## src/rtl/temp_meas_sched.sv

```systemverilog
// Burst scheduler and averager for the temperature-oscillator measurer:
// periodic/one-shot triggering, done-handshake supervision with timeout, windowed average.
module temp_meas_sched #(
    parameter int unsigned WIDTH    = 10,
    parameter int unsigned AVG_LOG2 = 2,
    parameter int unsigned PERIOD_W = 16,
    parameter int unsigned TMO      = 15
) (
    input  logic                lfClk,
    input  logic                reset,
    input  logic                enable,
    input  logic [PERIOD_W-1:0] period,
    input  logic                oneshot,
    input  logic [WIDTH-1:0]    thr_lo,
    input  logic [WIDTH-1:0]    thr_hi,
    output logic                meas_start,
    input  logic                meas_done,
    input  logic [WIDTH-1:0]    meas_cycles,
    output logic [WIDTH-1:0]    avg,
    output logic                avg_valid,
    output logic                busy,
    output logic                out_of_range,
    output logic                tmo_err
);

    localparam int unsigned ACC_W = WIDTH + AVG_LOG2;
    localparam int unsigned CNT_W = AVG_LOG2 + 1;
    localparam int unsigned PH_W  = $clog2(TMO + 1);
    localparam logic [CNT_W-1:0] NSAMP   = CNT_W'(1) << AVG_LOG2;
    localparam logic [PH_W-1:0]  PH_LAST = PH_W'(TMO - 1);

    typedef enum logic [2:0] {
        S_IDLE,
        S_START,
        S_WAIT_BUSY,
        S_WAIT_DONE,
        S_ACCUM
    } state_t;

    state_t              state_q;
    logic [PERIOD_W-1:0] timer_q;
    logic [PH_W-1:0]     phase_q;
    logic [CNT_W-1:0]    cnt_q;
    logic [ACC_W-1:0]    acc_q;
    logic                pending_q;
    logic                meas_start_q;
    logic [WIDTH-1:0]    avg_q;
    logic                avg_valid_q;
    logic                oor_q;
    logic                tmo_err_q;

    logic [PERIOD_W-1:0] per_m1;
    logic                trig;
    logic [ACC_W-1:0]    acc_d;
    logic [CNT_W-1:0]    cnt_d;
    logic [WIDTH-1:0]    avg_d;

    always_comb begin
        per_m1 = (period == '0) ? '0 : period - PERIOD_W'(1);
        trig   = (enable && (timer_q == per_m1)) || pending_q;
        acc_d  = acc_q + ACC_W'(meas_cycles);
        cnt_d  = cnt_q + CNT_W'(1);
        // Top WIDTH bits of the accumulator == acc >> AVG_LOG2 (truncating).
        avg_d  = acc_d[ACC_W-1 -: WIDTH];
    end

    always_ff @(posedge lfClk) begin
        if (reset) begin
            state_q      <= S_IDLE;
            timer_q      <= '0;
            phase_q      <= '0;
            cnt_q        <= '0;
            acc_q        <= '0;
            pending_q    <= 1'b0;
            meas_start_q <= 1'b0;
            avg_q        <= '0;
            avg_valid_q  <= 1'b0;
            oor_q        <= 1'b0;
            tmo_err_q    <= 1'b0;
        end else begin
            meas_start_q <= 1'b0;
            avg_valid_q  <= 1'b0;
            if (oneshot) pending_q <= 1'b1;

            unique case (state_q)
                S_IDLE: begin
                    if (trig) begin
                        // Clearing pending here also absorbs a same-cycle oneshot.
                        timer_q      <= '0;
                        cnt_q        <= '0;
                        acc_q        <= '0;
                        pending_q    <= 1'b0;
                        meas_start_q <= 1'b1;
                        state_q      <= S_START;
                    end else if (enable) begin
                        timer_q <= timer_q + PERIOD_W'(1);
                    end else begin
                        timer_q <= '0;
                    end
                end
                S_START: begin
                    phase_q <= '0;
                    state_q <= S_WAIT_BUSY;
                end
                S_WAIT_BUSY: begin
                    if (!meas_done) begin
                        phase_q <= '0;
                        state_q <= S_WAIT_DONE;
                    end else if (phase_q == PH_LAST) begin
                        tmo_err_q <= 1'b1;
                        state_q   <= S_IDLE;
                    end else begin
                        phase_q <= phase_q + PH_W'(1);
                    end
                end
                S_WAIT_DONE: begin
                    if (meas_done) begin
                        phase_q <= '0;
                        state_q <= S_ACCUM;
                    end else if (phase_q == PH_LAST) begin
                        tmo_err_q <= 1'b1;
                        state_q   <= S_IDLE;
                    end else begin
                        phase_q <= phase_q + PH_W'(1);
                    end
                end
                S_ACCUM: begin
                    acc_q <= acc_d;
                    cnt_q <= cnt_d;
                    if (cnt_d == NSAMP) begin
                        avg_q       <= avg_d;
                        avg_valid_q <= 1'b1;
                        oor_q       <= (avg_d < thr_lo) || (avg_d > thr_hi);
                        state_q     <= S_IDLE;
                    end else begin
                        meas_start_q <= 1'b1;
                        state_q      <= S_START;
                    end
                end
                default: state_q <= S_IDLE;
            endcase
        end
    end

    assign meas_start   = meas_start_q;
    assign avg          = avg_q;
    assign avg_valid    = avg_valid_q;
    assign busy         = (state_q != S_IDLE);
    assign out_of_range = oor_q;
    assign tmo_err      = tmo_err_q;

endmodule

```

## config.mk

```make
export PLATFORM = asap7
export DESIGN_NAME = temp_meas_sched
export DESIGN_NICKNAME = d
export VERILOG_FILES = /design/src/rtl/temp_meas_sched.sv
export SDC_FILE = /design/constraint.sdc
export NUM_CORES = 1
export LEC_CHECK = 0
export ABC_CLOCK_PERIOD_IN_PS = 1020
export BUFFER_PORTS_ARGS = -buffer_cell BUFx2_ASAP7_75t_R
export CORE_ASPECT_RATIO = 1.75
export CORE_MARGIN = 1
export CORE_UTILIZATION = 64
export CORNER = TC
export CTS_CLUSTER_SIZE = 16
export DETAILED_ROUTE_END_ITERATION = 16
export GPL_TIMING_DRIVEN = 0
export HOLD_SLACK_MARGIN = 15.0
export PLACE_DENSITY = 0.95
export SLEW_MARGIN = 20
export SYNTH_ARGS = -nofsm -noshare
export SYNTH_HDL_FRONTEND = slang
export SYNTH_SLANG_ARGS = --single-unit
```

## constraint.sdc

```tcl
# times in ps, capacitances in fF
create_clock -name lfClk -period 1020 [get_ports lfClk]
set_input_delay 255 -clock lfClk [delete_from_list [all_inputs] [get_ports lfClk]]
set_output_delay 255 -clock lfClk [all_outputs]
set_load 5 [all_outputs]
```

==> metrics.md, run 1 <==
| Metric | Value |
|---|---|
| Status | `completed` |
| Largest net degree at the start of global routing | `16` |
| CTS tree | `done` |
| YS warnings | `1` |
| Clk buf depth | `2` |
| Synth Register Bits | `53` |
| Most frequent cells in the layout | `77 x BUFx2, 62 x INVx1, 53 x DFFHQNx1, 41 x NAND2x1, 36 x AND2x2` |
| Htree depth | `2` |
| Worst-Margin Slew | `between 60 and 70 ps` |
| Synthesized area per cell | `approximately 0.12 um^2` |
| FP Rows | `about 50` |
| Most common cell after layout, fill and taps aside | `BUFx2` |
| Io pins | `66` |
| Cell Area, Synth | `67.2 um^2` |
| Setup Skew | `about 4.6 ps` |
| Total global-route track usage | `11.1%` |
| Nets | `665` |
| Die Y | `15.6 um` |
| Seq/Total Area, Yosys | `23.0%` |
| Cell count after synthesis | `around 550` |
| Slew Limit Fails | `0` |
| Initial core utilization | `66.2%` |
| Hold crit path type | `reg2reg` |
| Clock latency on the worst-skew pair | `59 ps` |
| Critical path capture point type | `flop` |
| Number of placed cells counting well taps | `704` |
| Post-Place Worst Slack | `295 ps` |
| CP max FO | `10` |
| Sink Count | `53` |
| Wire length per cell | `1.95 um` |
| Die ar. | `roughly 150 um^2` |
| Final HPWL DP | `1170 um` |
| Share of cells above drive strength 1 | `42.8%` |
| DR DRC count | `0` |
| Unrepaired setup endpoints after global routing | `false` |
| Final Non-Filler Cells | `712` |
| First-pass GRT wire length | `2230 um` |
| Total clock buffers created by CTS | `5` |
| Async SR Flop Fraction | `0%` |
| Crit path required time | `1075 ps` |
| DR vias/cell | `7.29` |
| Root buffer cell | `BUFx4` |
| Leak | `66.9 nW` |
| Final period util | `65.1%` |
| Post-Route WL | `1390 um` |
| CTS Hold Bufs | `0` |
| Iter 0 DRT Violations | `118` |
| Post-CTS sizing | `0` |
| Ant. Diodes | `0` |
| Crit path setup slack, layout | `356 ps` |
| Die width | `about 9.7 um` |
| Final Critical Period | `664 ps` |
| CP arrival | `719 ps` |
| Fmax | `around 1500 MHz` |
| Hold Violations, Final | `0` |
| Crit path launch type | `input pin` |
| Peak supply drop | `0.857 mV` |
| Layout area overhead | `12.5%` |
| Core area | `~100 um^2` |
| Final TNS setup | `0 ps` |
| Fin util | `74.5%` |
| Post-DRT Antenna Nets | `0` |
| Post-route cell area | `75.6 um^2` |
| Max-cap viol count | `0` |
| Power Dens Cells | `2110 nW/um^2` |
| Setup bufs post-CTS | `0` |
| Overflow after GRT | `0` |
| Reg2reg setup slack | `510 ps` |
| Syn_nets | `597` |
| DR vias | `5192` |
| Final setup fails | `0` |
| TritonRoute pass-1 iters | `3` |
| Max_slew headroom | `78.9%` |
| Synth unique cells | `42` |
| Worst Path Class, Setup | `in2reg` |
| Number of global-route vias before repair | `5043` |
| Synth Flop Type | `DFFHQNx1` |
| Global placement routability congestion | `0.612` |
| CTS clock-pin slew for the worst setup and hold paths | `28 ps` |
| IO Port Bufs | `61` |
| Placed Area | `about 74 um^2` |
| Total power | `between 150 and 200 uW` |
| Hold WS | `between 60 and 70 ps` |
[cells in the mapped netlist, types with 3 or more instances]
| cell type | count | area share, % |
|---|---|---|
| INVx1 | 62 | 4.0 |
| DFFHQNx1 | 53 | 23 |
| NAND2x1 | 41 | 5.3 |
| AND2x2 | 36 | 4.7 |
| XNOR2x2 | 32 | 7.6 |
| AO21x1 | 25 | 3.3 |
| OA211x2 | 24 | 4.2 |
| OA21x2 | 24 | 3.6 |
| OR3x1 | 24 | 3.1 |
| AND3x1 | 21 | 2.7 |
| XOR2x2 | 20 | 4.8 |
| NOR2x1 | 18 | 2.3 |
| OAI21x1 | 16 | 2.8 |
| BUFx2 | 14 | 1.5 |
| AOI21x1 | 13 | 2.3 |
| OR2x2 | 12 | 1.6 |
| OR4x1 | 11 | 1.7 |
| OAI22x1 | 9 | 2.0 |
| OR5x1 | 9 | 1.6 |
| AND2x4 | 8 | 1.7 |
| AO221x1 | 8 | 1.7 |
| NAND3x1 | 8 | 1.9 |
| AO22x1 | 6 | 1.2 |
| MAJx2 | 6 | 1.2 |
| AND4x1 | 5 | 0.76 |
| AOI22x1 | 5 | 1.1 |
| AND5x1 | 4 | 0.69 |
| AOI211x1 | 4 | 1.0 |
| AO32x1 | 3 | 0.52 |
| AOI221x1 | 3 | 0.91 |
| OA31x2 | 3 | 0.98 |
[path summary, 6_finish.rpt]
check,from,end,cells past startpoint
worst min register to register,cnt_q[2],cnt_q[2],1
worst max-delay path,period[2],acc_q[5],13
worst min-delay path,cnt_q[2],cnt_q[2],1
worst max register to register,state_q[0],timer_q[15],10
[flip-flops by register name, indices dropped and copies added, names as in the netlist]
signal / count
out_of_range: 1
timer_q: 16
state_q: 3
tmo_err: 1
avg: 10
cnt_q: 3
pending_q: 1
acc_q: 12
meas_start: 1
phase_q: 4
avg_valid: 1
[per-layer routing]
layer	part of all wire (%)	track usage, %	vias up	wire length (um)
M4	6.8	2.13	38	95
M3	60	28.4	269	832
M7	0	0	-	0
M5	3.7	3.75	2	52
M2	29	18.3	2817	407
M1	-	-	2064	-
M6	0	0	2	0
[area by class of cell]
type	count	area, um^2
multi-input combinational	411	47.5
fill	488	25.9
sequential	53	15.5
timing repair buffer	61	4.45
tap	98	2.86
inverter	63	2.77
buffer	18	1.49
clock buffer	8	1.09
[critical path: stages]
cell and delay, ps:
BUFx2 20, OR5x1 49, BUFx6f 24, OR4x2 56, OR4x1 51, OA21x2 25, OR5x1 46, OR5x1 49
OA31x2 35, AOI21x1 32, BUFx6f 34, OAI22x1 16, AND2x4 22
[power breakdown]
part / switching (mW) / internal (mW) / total, mW
logic: 0.0291 / 0.0250 / 0.0541
registers: 0.00195 / 0.0641 / 0.0661
clock network: 0.0190 / 0.0206 / 0.0396
total: 0.0500 / 0.110 / 0.160
[cells by family after synthesis]
kind of cell             synth area share [%]
AO/OA/AOI/OAI                            27.8
XOR/XNOR                                 12.4
adder cells (fa/ha/maj)                  1.48
buffers and inverters                    6.34
flip-flops                               23.0
AND/OR/NAND/NOR                          28.9
Power figures use the tool's default switching activity.
==> run 2, diff against run 1 <==
- ABC_CLOCK_PERIOD_IN_PS: 1020 -> 680
- CORE_UTILIZATION: 64 -> 59
- PLACE_DENSITY: 0.95 -> 0.9
- clock period: 1020 -> 680 ps (I/O delays scaled with it)
==> run 2 against run 1 <==
Via count down 1.2%. Critical path type unchanged. Clock skew up 1.1 ps. Critical path depth down 1. Cell count up 0.56%. Register-to-register slack worse by 330 ps. Sequential share of layout area down 0.083 points. Worst setup slack worse by 250 ps. Global-route usage down 0.56 points.
==> metrics.md, run 2 (synthesis gave the netlist of run 1 again) <==
| Metric | Value |
|---|---|
| Hold Violations, Final | `0 (unchanged)` |
| Leak | `66.5 nW (-0.61%)` |
| Status | `completed` |
| Final setup fails | `0 (unchanged)` |
| First-pass GRT wire length | `2240 um (+0.58%)` |
| Global placement routability congestion | `0.594 (-2.9%)` |
| Share of cells above drive strength 1 | `42.8% (unchanged)` |
| Crit-path cells | `BUFx2, OR5x1, BUFx6f, OR4x2, OR4x1, OA21x2, OR5x1, OR5x1, OA31x2, AOI21x1, BUFx6f, OA211x2` |
| TritonRoute pass-1 iters | `4 (+1)` |
| Slew Limit Fails | `0 (unchanged)` |
| Io pins | `66 (unchanged)` |
| Clk buf depth | `2 (unchanged)` |
| Root buffer cell | `BUFx4` |
| Most frequent CP cell | `OR5x1` |
| Crit path setup slack, layout | `106 ps (-250 ps)` |
| Layout area overhead | `13.0%` |
| Initial core utilization | `61.0% (-5.2 points)` |
| CTS clock-pin slew for the worst setup and hold paths | `34 ps (+5 ps)` |
| Hold crit path type | `reg2reg` |
| Htree depth | `2 (unchanged)` |
| Sink Count | `53 (unchanged)` |
| CP arrival | `624 ps (-95 ps)` |
| Unrepaired setup endpoints after global routing | `false` |
| Worst-Margin Slew | `68.8 ps (+1.26 ps)` |
| Max reg flops | `16 (unchanged)` |
| Most frequent cells in the layout | `75 x BUFx2, 62 x INVx1, 53 x DFFHQNx1, 41 x NAND2x1, 36 x AND2x2` |
| FP Rows | `51 (+4.1%)` |
| Wire length per cell | `1.97 um (+0.80%)` |
| Worst Path Class, Setup | `in2reg` |
| Crit path launch type | `input pin` |
| Biggest register | `timer_q` |
| Peak supply drop | `1.40 mV (+63%)` |
| CTS tree | `done` |
| Die ar. | `162 um^2 (+7.0%)` |
| Post-Place Worst Slack | `36.5 ps (-258 ps)` |
| Max-cap viol count | `0 (unchanged)` |
| Overflow after GRT | `0 (unchanged)` |
| Post-route cell area | `75.9 um^2 (+0.41%)` |
| CP max FO | `10 (unchanged)` |
| Final TNS setup | `0 ps (unchanged)` |
| Final period util | `between 80% and 90%` |
| Die width | `10.1 um (+3.3%)` |
| Number of fill cells | `550 (+13%)` |
| Setup bufs post-CTS | `0 (unchanged)` |
| Post-CTS sizing | `0 (unchanged)` |
| DR vias/cell | `7.16 (-1.8%)` |
| Most common cell after layout, fill and taps aside | `BUFx2` |
| DR vias | `5129 (-1.2%)` |
| Crit path required time | `730 ps (-345 ps)` |
| Setup Skew | `5.69 ps (+1.06 ps)` |
| Placed Area | `74.6 um^2 (+0.16%)` |
| Die Y | `16.1 um (+3.6%)` |
| Worst path slowest cell | `OR4x2` |
| Iter 0 DRT Violations | `122 (+3.4%)` |
| Max_slew headroom | `78.5% (-0.40 points)` |
| Clock latency on the worst-skew pair | `62 ps (+3 ps)` |
| Final Critical Period | `574 ps` |
| Critical path capture point type | `flop` |
| Fmax | `1740 MHz` |
| Total clock buffers created by CTS | `5 (unchanged)` |
| Largest net degree at the start of global routing | `20 (+4)` |
| Final HPWL DP | `1180 um (+1.4%)` |
| Power Dens Cells | `3060 nW/um^2 (+45%)` |
| Post-Route WL | `1410 um (+1.4%)` |
| Nets | `665 (unchanged)` |
| Ant. Diodes | `0 (unchanged)` |
| Core area | `110 um^2 (+8.5%)` |
| CTS Hold Bufs | `0 (unchanged)` |
| Post-DRT Antenna Nets | `0 (unchanged)` |
| DR DRC count | `0 (unchanged)` |
| Total global-route track usage | `10.5% (-0.56 points)` |
| CP max stage delay | `56 ps (about the same)` |
| Number of global-route vias before repair | `5086 (+0.85%)` |
| IO Port Bufs | `61 (unchanged)` |
-- run 2: cell type report --
class,instances,area [um^2],share of cell area (%)
clock inverters,3,0.773,1.02
well taps,102,2.97,3.92
clock buffers,5,0.510,0.672
flip-flops and latches,53,15.5,20.4
plain buffers,18,1.49,1.96
repair buffers,61,4.45,5.86
inverters,63,2.77,3.65
multi-input cells,411,47.5,62.6
-- run 2: power by group --
group	switching, mW	internal (mW)	total (mW)
sequential	0.00282	0.0960	0.0989
combinational	0.0436	0.0375	0.0812
clock	0.0353	0.0170	0.0523
total	0.0817	0.151	0.232
-- run 2: worst max-delay path, delay by kind of cell --
family,cells,cell delay (ps)
AO/OA/AOI/OAI,4,120
buffers and inverters,3,77
AND/OR/NAND/NOR,5,250
-- run 2: stage by stage --
step / std cells / utilization, % / power [mW] / hold WS, ps
2_1_floorplan: 545 / - / 0.167 / 61.5
3_3_place_gp: 708 / 67.8 / 0.182 / 63.6
3_5_place_dp: 708 / 67.8 / 0.183 / 67.4
4_1_cts: 716 / 69.0 / 0.232 / 66.7
5_1_grt: 716 / 69.0 / 0.238 / 68.8
6_report: 716 / 69.0 / 0.232 / 67.2
-- run 2: routing by layer --
metal / routed length, um / up-vias / global-route usage (%)
M7: 0 / - / 0
M6: 0 / 0 / 0
M5: 69 / 0 / 3.96
M4: 84 / 66 / 1.65
M3: 842 / 259 / 26.8
M2: 411 / 2740 / 17.4
M1: - / 2064 / -
-- run 2: worst paths after layout --
path / startpoint / to / slack (ps) / cells past startpoint
setup / recovery: period[2] / acc_q[3] / 106 / 12
hold / removal: tmo_err / tmo_err / 67 / 2
setup reg to reg: state_q[0] / timer_q[15] / 177 / 10
hold reg to reg: tmo_err / tmo_err / 67 / 2
==> run 3, diff against run 2 <==
- ABC_AREA: default -> 1
- ABC_CLOCK_PERIOD_IN_PS: 680 -> 560
- CORE_UTILIZATION: 59 -> 60
- PLACE_DENSITY: 0.9 -> 0.91
- clock period: 680 -> 560 ps (I/O delays scaled with it)
==> run 3 against run 2 <==
Sequential share of layout area decreased by 0.50 points. Largest power group unchanged. Cell area up 2.5%. Count of clock-buffer cells in the layout up 1. Highest routed layer unchanged. Combinational power is 39% higher. Largest cell class unchanged.
==> metrics.md, run 3 <==
| Metric | Value |
|---|---|
| Status | `completed` |
| Biggest register | `timer_q` |
| Async SR Flop Fraction | `0% (unchanged)` |
| Psw | `109 uW (+33%)` |
| Most frequent cells in the layout | `114 x INVx1, 85 x NAND2x1, 72 x BUFx2, 53 x DFFHQNx1, 52 x NOR2x1` |
| Overflow after GRT | `0 (unchanged)` |
| Worst Path Class, Setup | `in2reg` |
| Clk buf depth | `2 (unchanged)` |
| First-pass GRT wire length | `2080 um (-7.4%)` |
| Number of global-route vias before repair | `5017 (-1.4%)` |
| YS warnings | `1 (unchanged)` |
| Synth Flop Type | `DFFHQNx1` |
| Seq/Total Area, Yosys | `22.4% (-0.65 points)` |
| Worst-Margin Slew | `83.3 ps (+14.6 ps)` |
| CP max FO | `10 (unchanged)` |
| Post-CTS sizing | `0 (unchanged)` |
| Number of fill cells | `585 (+6.4%)` |
| Leak | `64.7 nW (-2.7%)` |
| Iter 0 DRT Violations | `60 (-51%)` |
| Layout area overhead | `12.5%` |
| Final HPWL DP | `1100 um (-6.8%)` |
| Cell Area, Synth | `69.1 um^2 (+2.9%)` |
| Htree depth | `2 (unchanged)` |
| Power Dens Cells | `3870 nW/um^2 (+26%)` |
| Post-Route WL | `1250 um (-11%)` |
| Ant. Diodes | `0 (unchanged)` |
| Total clock buffers created by CTS | `5 (unchanged)` |
| Global placement routability congestion | `0.589 (-0.81%)` |
| Sink Count | `53 (unchanged)` |
| DR vias/cell | `6.15 (-14%)` |
| Hold Violations, Final | `0 (unchanged)` |
| Post-DRT Antenna Nets | `0 (unchanged)` |
| Cell count after synthesis | `603 (+11%)` |
| DR vias | `4776 (-6.9%)` |
| Clock latency on the worst-skew pair | `61 ps (-2 ps)` |
| Comb power frac | `37.7% (+2.8 points)` |
| CP max stage delay | `45 ps (-10 ps)` |
| Setup bufs post-CTS | `0 (unchanged)` |
| Nets | `725 (+9.0%)` |
| Core area | `113 um^2 (+2.6%)` |
| Top cell type's share of synthesized area | `22.4% (-0.65 points)` |
| Die width | `10.1 um (+0.48%)` |
| Synth Register Bits | `53 (unchanged)` |
| Synth unique cells | `35 (-17%)` |
| FP Rows | `52 (+2.0%)` |
| Wire length per cell | `1.61 um (-18%)` |
| IO Port Bufs | `63 (+3.3%)` |
| Worst path slowest cell | `OAI21x1` |
| Crit-path cells | `BUFx2, NOR2x2, NAND2x2, NOR2x2, NAND2x2, NOR2x2, NAND2x2, NAND2x1, XOR2x2, NAND2x1, NOR2x1, NAND2x1, OAI21x1, OAI21x1, BUFx6f, NAND2x1, AOI21x1` |
| Most frequent CP cell | `NAND2x1` |
| Synth cell count leaders | `114 x INVx1, 85 x NAND2x1, 53 x DFFHQNx1` |
| Largest net degree at the start of global routing | `17 (-15%)` |
| Max-cap viol count | `0 (unchanged)` |
| TritonRoute pass-1 iters | `4 (unchanged)` |
| Clock power share | `20.7% (-1.8 points)` |
| Synthesized area per cell | `0.115 um^2 (-7.0%)` |
| Top cell type by total area after synthesis | `DFFHQNx1` |
| CTS Hold Bufs | `0 (unchanged)` |
| Syn_nets | `655 (+9.7%)` |
| Root buffer cell | `BUFx4` |
| CTS tree | `done` |
| Die ar. | `164 um^2 (+1.0%)` |
| CTS clock-pin slew for the worst setup and hold paths | `30 ps (-3 ps)` |
| Most common cell after layout, fill and taps aside | `INVx1` |
| Setup Skew | `4.48 ps (-1.20 ps)` |
| Final setup fails | `0 (unchanged)` |
| Unrepaired setup endpoints after global routing | `false` |
| Hold crit path type | `reg2reg` |
| Max reg flops | `16 (unchanged)` |
| Io pins | `66 (unchanged)` |
| Crit path launch type | `input pin` |
| Fmax | `between 2000 and 2500 MHz` |
| Initial core utilization | `61.2% (+0.15 points)` |
| Die Y | `16.2 um (+0.52%)` |
| Final TNS setup | `0 ps (unchanged)` |
| CP Buf/Inv Count | `2 (-1)` |
| Flop pwr share | `41.6% (-1.0 points)` |
| CP arrival | `539 ps (-86 ps)` |
| Critical path capture point type | `flop` |
| Synth area leaders | `DFFHQNx1 22%, NAND2x1 11%, XOR2x2 8.4%` |
| Slew Limit Fails | `0 (unchanged)` |
| Share of cells above drive strength 1 | `28.5% (-14 points)` |
| Count leader, synth | `INVx1` |
| Int Pwr | `192 uW (+28%)` |
| Switching share of power | `36.2% (+1.0 points)` |
| DR DRC count | `0 (unchanged)` |
| Max_slew headroom | `74.0% (-4.5 points)` |
| Final period util | `88.2%` |
| Total global-route track usage | `9.77% (-0.76 points)` |
| Peak supply drop | `1.85 mV (+32%)` |
| CP delay by family, top | `simple AND/OR/NAND/NOR gates` |
| Final Critical Period | `494 ps` |
| Crit path required time | `605 ps (-125 ps)` |
| Fin util | `68.9% (-0.089 points)` |
## run 3: worst register-to-register path, stage by stage (launching register included)
cell	delay (ps)
DFFHQNx1	56
INVx1	19
NAND2x1	21
INVx1	18
FAx1	33
INVx1	23
NAND3x1	43
AOI21x1	37
OAI21x1	30
INVx1	25
OAI21x1	18
NAND2x1	14
AOI21x1	25
INVx1	15
OAI21x1	15
OAI21x1	12
AOI21x1	14
## run 3: worst paths after layout
kind / from / end / slack, ps / depth (start not counted)
worst max register to register: acc_q[0] / out_of_range / 131 / 16
worst min register to register: out_of_range / out_of_range / 67 / 2
worst max-delay path: period[0] / acc_q[6] / 66 / 17
worst min-delay path: out_of_range / out_of_range / 67 / 2
## run 3: power groups by stage
stage	combinational, mW	sequential [mW]	clock, mW
floorplan	0.0935	0.129	0
global placement	0.112	0.130	0
detailed placement	0.113	0.130	0
CTS	0.113	0.125	0.0632
global route	0.118	0.125	0.0662
finish	0.113	0.125	0.0624
## run 3: area by class of cell
type	instances	area, um^2	area share [%]
multi-input cells	423	47.4	61.0
flip-flops and latches	53	15.5	19.9
inverters	115	5.04	6.48
repair buffers	63	4.59	5.90
well taps	104	3.03	3.90
plain buffers	12	1.21	1.56
clock buffers	6	0.714	0.918
clock inverters	1	0.321	0.412
## run 3: kinds of logic (layout without fill, tap and decap cells)
group,after synthesis,count (layout),share of synthesized area [%]
adders and majority gates,5,5,1.05
buffers and inverters,127,197,9.05
and+or+nand+nor,239,239,35.1
AOI/OAI and AO/OA,134,134,22.0
xor gates and xnor gates,45,45,10.4
DFF,53,53,22.4
## run 3: through the flow
stage	setup slack, ps	hold slack [ps]	instance area [um^2]	std cells	power, mW
global placement	9.02	66.4	76.8	770	0.242
global route	51.6	68.2	77.8	777	0.309
floorplan	67.8	64.5	69.1	603	0.223
CTS	70.5	67.4	77.8	777	0.302
detailed placement	3.88	67.8	76.8	770	0.243
finish	66.2	67.4	77.8	777	0.301
## run 3: per-layer routing
metal / wire, um / GRT usage, %
M7: 0 / 0
M6: 0 / 0
M5: 47 / 3.34
M4: 71 / 1.80
M3: 782 / 25.6
M2: 348 / 15.2
